$ cat config.mk
export PLATFORM = ihp-sg13g2
export DESIGN_NAME = regfile_sb_flat
export DESIGN_NICKNAME = d
export VERILOG_FILES = /design/src/rtl/regfile_pkg.sv /design/src/rtl/regfile_sb_if.sv /design/src/rtl/regfile_wr_arb.sv /design/src/rtl/regfile_sb.sv /design/src/flat_wrapper.sv
export SDC_FILE = /design/constraint.sdc
export NUM_CORES = 2
export LEC_CHECK = 0
export ABC_AREA = 1
export BUFFER_PORTS_ARGS = -buffer_cell sg13g2_buf_2
export CAP_MARGIN = 20
export CORE_ASPECT_RATIO = 1.25
export CORE_MARGIN = 20
export CORE_UTILIZATION = 44
export DETAILED_ROUTE_END_ITERATION = 6
export PLACE_DENSITY = 0.7
export SYNTH_ARGS = -nofsm -noshare
export SYNTH_HDL_FRONTEND = slang
export SYNTH_SLANG_ARGS = --single-unit
$ cat constraint.sdc
create_clock -name clk -period 9.8 [get_ports clk]
set_clock_uncertainty 0.05 [all_clocks]
set_input_delay 2.94 -clock clk [delete_from_list [all_inputs] [get_ports clk]]
set_output_delay 2.94 -clock clk [all_outputs]
set_load 0.02 [all_outputs]
$ cat src/rtl/regfile_pkg.sv
// Shared constants and types for the regfile_sb register file and scoreboard.
package regfile_pkg;

    localparam int RF_XLEN = 32;
    localparam int RF_NREG = 32;
    localparam int RF_NRD  = 2;
    localparam int RF_NWR  = 2;
    localparam int RF_AW   = $clog2(RF_NREG);

    typedef logic [RF_AW-1:0]   reg_addr_t;
    typedef logic [RF_XLEN-1:0] reg_data_t;

    // Width of a write-port index; a single port still needs one select bit.
    function automatic int sel_width(input int n);
        return (n > 32'sd1) ? $clog2(n) : 32'sd1;
    endfunction

endpackage

$ cat src/rtl/regfile_sb_if.sv
// Decode/writeback bus of regfile_sb: read ports, write ports, issue strobe, busy count.
interface regfile_sb_if
    import regfile_pkg::*;
#(
    parameter int XLEN = RF_XLEN,
    parameter int NREG = RF_NREG,
    parameter int NRD  = RF_NRD,
    parameter int NWR  = RF_NWR
) ();

    localparam int AW = $clog2(NREG);

    logic [NRD-1:0][AW-1:0]   rd_addr;
    logic [NRD-1:0][XLEN-1:0] rd_data;
    logic [NRD-1:0]           rd_busy;
    logic [NWR-1:0]           wr_en;
    logic [NWR-1:0][AW-1:0]   wr_addr;
    logic [NWR-1:0][XLEN-1:0] wr_data;
    logic [NWR-1:0]           wr_clr;
    logic                     iss_en;
    logic [AW-1:0]            iss_addr;
    logic [AW:0]              busy_cnt;

    modport master (
        output rd_addr, wr_en, wr_addr, wr_data, wr_clr, iss_en, iss_addr,
        input  rd_data, rd_busy, busy_cnt
    );

    modport slave (
        input  rd_addr, wr_en, wr_addr, wr_data, wr_clr, iss_en, iss_addr,
        output rd_data, rd_busy, busy_cnt
    );

endinterface

$ cat src/rtl/regfile_wr_arb.sv
// Folds the write ports into a per-register write enable and winning-port select.
module regfile_wr_arb
    import regfile_pkg::*;
#(
    parameter int NREG = RF_NREG,
    parameter int NWR  = RF_NWR,
    parameter int AW   = $clog2(NREG),
    parameter int SW   = sel_width(NWR)
) (
    input  logic [NWR-1:0]          wr_en,
    input  logic [NWR-1:0][AW-1:0]  wr_addr,
    output logic [NREG-1:0]         reg_we,
    output logic [NREG-1:0][SW-1:0] reg_sel
);

    logic hit_s;

    // Ascending port scan so the highest-index port to a register overwrites the select.
    always_comb begin
        reg_we  = '0;
        reg_sel = '0;
        hit_s   = 1'b0;
        for (int r = 1; r < NREG; r++) begin
            for (int p = 0; p < NWR; p++) begin
                hit_s      = wr_en[p] && (wr_addr[p] == AW'(r));
                reg_we[r]  = reg_we[r] | hit_s;
                reg_sel[r] = hit_s ? SW'(p) : reg_sel[r];
            end
        end
    end

endmodule

$ cat src/rtl/regfile_sb.sv
// Multi-port register file with per-register busy scoreboard; x0 reads zero, never busy.
// Optional write-to-read forwarding is enabled by defining REGFILE_BYPASS_EN.
module regfile_sb
    import regfile_pkg::*;
#(
    parameter int XLEN = RF_XLEN,
    parameter int NREG = RF_NREG,
    parameter int NRD  = RF_NRD,
    parameter int NWR  = RF_NWR
) (
    input  logic         clk,
    input  logic         n_rst,
    regfile_sb_if.slave  bus
);

    localparam int AW = $clog2(NREG);
    localparam int SW = sel_width(NWR);

    logic [NREG-1:0][XLEN-1:0] rf_r;
    logic [NREG-1:0]           busy_r;
    logic [AW:0]               busy_cnt_r;

    logic [NREG-1:0]           reg_we_s;
    logic [NREG-1:0][SW-1:0]   reg_sel_s;
    logic [NREG-1:0]           busy_nxt_s;
    logic [AW:0]               cnt_nxt_s;
    logic [NRD-1:0][XLEN-1:0]  rd_data_s;
    logic [NRD-1:0]            rd_busy_s;

    regfile_wr_arb #(
        .NREG (NREG),
        .NWR  (NWR),
        .AW   (AW),
        .SW   (SW)
    ) u_wr_arb (
        .wr_en   (bus.wr_en),
        .wr_addr (bus.wr_addr),
        .reg_we  (reg_we_s),
        .reg_sel (reg_sel_s)
    );

    // Next busy vector: clears first, then issue, so a same-cycle issue wins.
    always_comb begin
        busy_nxt_s = busy_r;
        for (int p = 0; p < NWR; p++) begin
            busy_nxt_s[bus.wr_addr[p]] = busy_nxt_s[bus.wr_addr[p]] & ~(bus.wr_en[p] & bus.wr_clr[p]);
        end
        busy_nxt_s[bus.iss_addr] = busy_nxt_s[bus.iss_addr] | bus.iss_en;
        busy_nxt_s[0] = 1'b0;
    end

    // Popcount of the next busy vector, registered alongside it.
    always_comb begin
        cnt_nxt_s = '0;
        for (int r = 0; r < NREG; r++) begin
            cnt_nxt_s = cnt_nxt_s + {{AW{1'b0}}, busy_nxt_s[r]};
        end
    end

    // Register array, busy vector and busy count.
    always_ff @(posedge clk) begin
        if (!n_rst) begin
            rf_r       <= '0;
            busy_r     <= '0;
            busy_cnt_r <= '0;
        end else begin
            for (int r = 0; r < NREG; r++) begin
                if (reg_we_s[r]) begin
                    rf_r[r] <= bus.wr_data[reg_sel_s[r]];
                end else begin
                    rf_r[r] <= rf_r[r];
                end
            end
            busy_r     <= busy_nxt_s;
            busy_cnt_r <= cnt_nxt_s;
        end
    end

`ifdef REGFILE_BYPASS_EN
    logic [NRD-1:0] fwd_clr_s;

    // Forward the winning write port; its clear hides busy unless a new producer issues.
    always_comb begin
        rd_data_s = '0;
        rd_busy_s = '0;
        fwd_clr_s = '0;
        for (int i = 0; i < NRD; i++) begin
            rd_data_s[i] = reg_we_s[bus.rd_addr[i]] ? bus.wr_data[reg_sel_s[bus.rd_addr[i]]]
                                                    : rf_r[bus.rd_addr[i]];
            fwd_clr_s[i] = reg_we_s[bus.rd_addr[i]] & bus.wr_clr[reg_sel_s[bus.rd_addr[i]]]
                         & ~(bus.iss_en & (bus.iss_addr == bus.rd_addr[i]));
            rd_busy_s[i] = busy_r[bus.rd_addr[i]] & ~fwd_clr_s[i];
        end
    end
`else
    // Reads see pre-edge state; x0 is held at zero and never busy.
    always_comb begin
        rd_data_s = '0;
        rd_busy_s = '0;
        for (int i = 0; i < NRD; i++) begin
            rd_data_s[i] = rf_r[bus.rd_addr[i]];
            rd_busy_s[i] = busy_r[bus.rd_addr[i]];
        end
    end
`endif

    assign bus.rd_data  = rd_data_s;
    assign bus.rd_busy  = rd_busy_s;
    assign bus.busy_cnt = busy_cnt_r;

endmodule
$ cat src/flat_wrapper.sv
// flat-port wrapper written by rule: the top's interface ports become plain ports
module regfile_sb_flat import regfile_pkg::*;
#(
    parameter int XLEN = RF_XLEN,
    parameter int NREG = RF_NREG,
    parameter int NRD  = RF_NRD,
    parameter int NWR  = RF_NWR
)
  (clk, n_rst, bus_rd_addr, bus_wr_en, bus_wr_addr, bus_wr_data, bus_wr_clr, bus_iss_en, bus_iss_addr, bus_rd_data, bus_rd_busy, bus_busy_cnt);
  regfile_sb_if #(.XLEN(XLEN), .NREG(NREG), .NRD(NRD), .NWR(NWR)) bus_i ();
  input  logic clk;
  input  logic n_rst;
  input wire logic [$bits(bus_i.rd_addr)-1:0] bus_rd_addr;
  input wire logic [$bits(bus_i.wr_en)-1:0] bus_wr_en;
  input wire logic [$bits(bus_i.wr_addr)-1:0] bus_wr_addr;
  input wire logic [$bits(bus_i.wr_data)-1:0] bus_wr_data;
  input wire logic [$bits(bus_i.wr_clr)-1:0] bus_wr_clr;
  input wire logic [$bits(bus_i.iss_en)-1:0] bus_iss_en;
  input wire logic [$bits(bus_i.iss_addr)-1:0] bus_iss_addr;
  output wire logic [$bits(bus_i.rd_data)-1:0] bus_rd_data;
  output wire logic [$bits(bus_i.rd_busy)-1:0] bus_rd_busy;
  output wire logic [$bits(bus_i.busy_cnt)-1:0] bus_busy_cnt;
  assign bus_i.rd_addr = bus_rd_addr;
  assign bus_i.wr_en = bus_wr_en;
  assign bus_i.wr_addr = bus_wr_addr;
  assign bus_i.wr_data = bus_wr_data;
  assign bus_i.wr_clr = bus_wr_clr;
  assign bus_i.iss_en = bus_iss_en;
  assign bus_i.iss_addr = bus_iss_addr;
  assign bus_rd_data = bus_i.rd_data;
  assign bus_rd_busy = bus_i.rd_busy;
  assign bus_busy_cnt = bus_i.busy_cnt;
  regfile_sb #(.XLEN(XLEN), .NREG(NREG), .NRD(NRD), .NWR(NWR)) u_core (.clk(clk), .n_rst(n_rst), .bus(bus_i));
endmodule
==> results.md <==
* CTS tree: done
* Largest net degree at the start of global routing at 17
* WL final at between 500000 and 600000 um
* Fin. max-slew vios at 0
* Routability Congestion at 0.650
* Global Route Usage Sum at 0.200
* Req. time, crit path at a little under 7000 ps
* Min-delay worst type: flop to flop
* Slew @ Worst Pin at 1380 ps
* Pwr dens at 74.2 mW/mm^2
* Drc violations at 0
* Nets at 12.2k
* Worst R2R Path Depth at 49
* Status: finished with violations
* Failing checks: fanout limit
* Root Driver: buf_16
* Setup_tns at 0 ps
* CP max stage delay at about 430 ps
* # H-tree levels at 5
* FP Rows at 160
* Initial cell density of the core at 0.445
* Synth Register Bits at slightly above 1k
* Area of the mapped netlist at 0.131 sq mm
* Num Clock Sinks at 1028
* Syn. warnings at 1
* CTS Buf Count at 178
* R2r setup slk at 3710 ps
* Crit-path max FO at 8
* Tap Cells at 0
* Clk Latency, worst-skew pair at 450 ps
* Max-fanout violation count at 1
* Share of cells above drive strength 1 at 0.0400
* Area delta synth->final at 14.1%
* FF-to-FF Start: u_core.busy_r[28]
* Setup crit start: bus_rd_addr[6]
* Most frequent cell on the critical path: buf_1
* Final hold viol count at 0
* CTS Buffer Depth at 4
* Max Cap Violations at 0
* Via count at 93.2k
* Via density at ~7.7
* Pre-antenna DRT Iters at 6
* Worst setup SP type: input port
* Reg clk slew, reported paths at 30 ps
* Initial drt markers at 12.3k
* WP data arrival at about 5800 ps
* Final period util at 0.899
* Crit path cell chain: buf_2 -> buf_1 -> inv_1 -> buf_1 -> buf_1 -> buf_1 -> buf_1 -> a21oi_1 -> o21ai_1 -> nand3_1 -> a21oi_1 -> nand2b_1 -> a22oi_1 -> buf_2
* Core footprint at 0.295 sq mm
* Remaining global-route overflow at 0
* PortBufs at 166
* Die X at 529 um
* Max VDD drop at just over 0.008 V
* DP Wirelength at 441000 um
* CP endpoint kind: primary output
* Slowest stage cell on the critical path: buf_1
* FMAX at roughly 0.11 GHz
* Crit Path Class: input port to primary output
* Leak at 9600 nW
* Vias in the first global route at 82.3k
* Worst setup path end: bus_rd_data[58]
* Die height at 651 um
* Syn avg cell area at 12.6 sq um
* ANT nets after route at 0
* Post-CTS Setup Bufs at 0
* Overall power at 11.1 mW
* Drt wl/cell at 46.1 um
* Relative slew slack at 0.449
* I/O pin count at approximately 170
* Hold-fix buffers at CTS at 0
* Setup Viol. Count Final at 0
* Endpoint of the worst register-to-register path: u_core.bus.busy_cnt[4]
* Mapped Cells at 10.4k
* Antenna violations before repair at 26
* Final Critical Period at just under 9000 ps
* First-pass GRT wire length at around 750000 um
* Resize count post-CTS at 0
* Die area at 0.344 sq mm
* Filler instances at 17.7k
* Netlist cell types at 37
* Post-synth top flop: dfrbpq_1
* RSZ-0062 raised after global routing: no
* Seq/Total Area, Yosys at 0.383
[registers in the layout (all words and copies together), names as in the netlist]
| register | count |
|---|---|
| u_core.bus.busy_cnt | 5 |
| u_core.busy_r | 31 |
| u_core.rf_r | 992 |
[layout by cell type (no fill, tap or decap), types with 31 or more instances in the layout]
cell type,netlist,final
a221oi_1,122,122
a21o_1,80,80
nand2_2,51,51
buf_1,1288,1584
nand3_1,804,804
nor3_1,171,171
nor2_1,594,594
and2_1,31,31
tiehi,1,1028
nor2_2,33,33
a21oi_1,2119,2119
buf_2,15,182
nand4_1,221,221
buf_16,10,179
dfrbpq_1,1028,1028
inv_1,659,659
a22oi_1,729,729
nand2_1,1166,1166
nand2b_1,96,96
o21ai_1,1073,1073
[critical path, delay by kind of cell]
kind / cells / cell delay (ps)
simple gates: 2 / 190
compound gates: 4 / 420
buf+inv: 8 / 2250
[Yosys cell counts (all sizes together) (7+ instances only)]
cell type	count	share of area
nand2	1217	0.069
nand4	221	0.018
xnor2	18	0.0020
nand3	804	0.056
a22oi	729	0.060
a21o	80	0.0077
nor2b	19	0.0014
a21oi	2129	0.15
nand3b	7	0.00068
o21ai	1073	0.074
inv	672	0.028
nor3	175	0.012
nand2b	100	0.0071
a221oi	122	0.013
mux2	13	0.0018
buf	1333	0.079
xor2	7	0.00077
nor2	627	0.036
and2	31	0.0021
dfrbpq	1028	0.38
[cell families (layout without fill, tap and decap cells)]
kind of cell | count (synthesis) | in the layout | share of synthesized area
multiplexers | 13 | 13 | 0.00180
AO/OA/AOI/OAI | 4133 | 4133 | 0.303
XOR/XNOR | 25 | 25 | 0.00276
buffers and inverters | 2005 | 2621 | 0.107
other | 2 | 1038 | 0.000111
AND/OR/NAND/NOR | 3205 | 3205 | 0.202
flip-flops | 1028 | 1028 | 0.383
[through the flow]
stage / hold WS, ps / area, sq um / util / cells / worst slack [ps]
6_report: 253 / 150000 / 0.508 / 12100 / 985
5_1_grt: 267 / 150000 / 0.508 / 12100 / 976
4_1_cts: 254 / 150000 / 0.507 / 12100 / 1210
3_5_place_dp: 246 / 142000 / 0.480 / 11900 / 912
3_3_place_gp: 243 / 142000 / 0.480 / 11900 / 1160
2_1_floorplan: 233 / 139000 / - / 11400 / 2520
[layout make-up]
| cell class | instances | area [sq um] | area share |
|---|---|---|---|
| multi-input cells | 7376 | 67000 | 0.447 |
| flip-flops and latches | 1028 | 50400 | 0.336 |
| repair buffers | 1769 | 13200 | 0.0881 |
| clock buffers | 179 | 8120 | 0.0542 |
| tie cells | 1029 | 7470 | 0.0498 |
| inverters | 672 | 3710 | 0.0248 |
| diodes | 9 | 49.0 | 0.000327 |
| clock inverters | 1 | 10.9 | 0.0000726 |
[where the power goes]
group          switching [mW]  total, mW  internal (mW)
Clock                    1.46       4.13           2.66
Sequential             0.0359       5.81           5.77
Combinational           0.891       1.18          0.286
[how the worst min path moves through the flow]
stage,from,to,slack [ps],cells past startpoint
2_1_floorplan,u_core.rf_r[817],u_core.rf_r[817],230,2
3_3_place_gp,u_core.rf_r[356],u_core.rf_r[356],240,2
3_5_place_dp,u_core.rf_r[920],u_core.rf_r[920],250,2
4_1_cts,u_core.rf_r[582],u_core.rf_r[582],250,2
5_1_grt,u_core.rf_r[621],u_core.rf_r[621],270,2
6_report,u_core.rf_r[312],u_core.rf_r[312],250,2
[layer usage]
| metal | global-route usage | wire (um) | vias to the layer above |
|---|---|---|---|
| Metal2 | 0.418 | 200000 | 42800 |
| Metal1 | - | - | 39400 |
| Metal3 | 0.311 | 236000 | 9935 |
| Metal5 | 0.0188 | 19300 | - |
| Metal4 | 0.0636 | 100000 | 1077 |
Power figures use the tool's default switching activity.
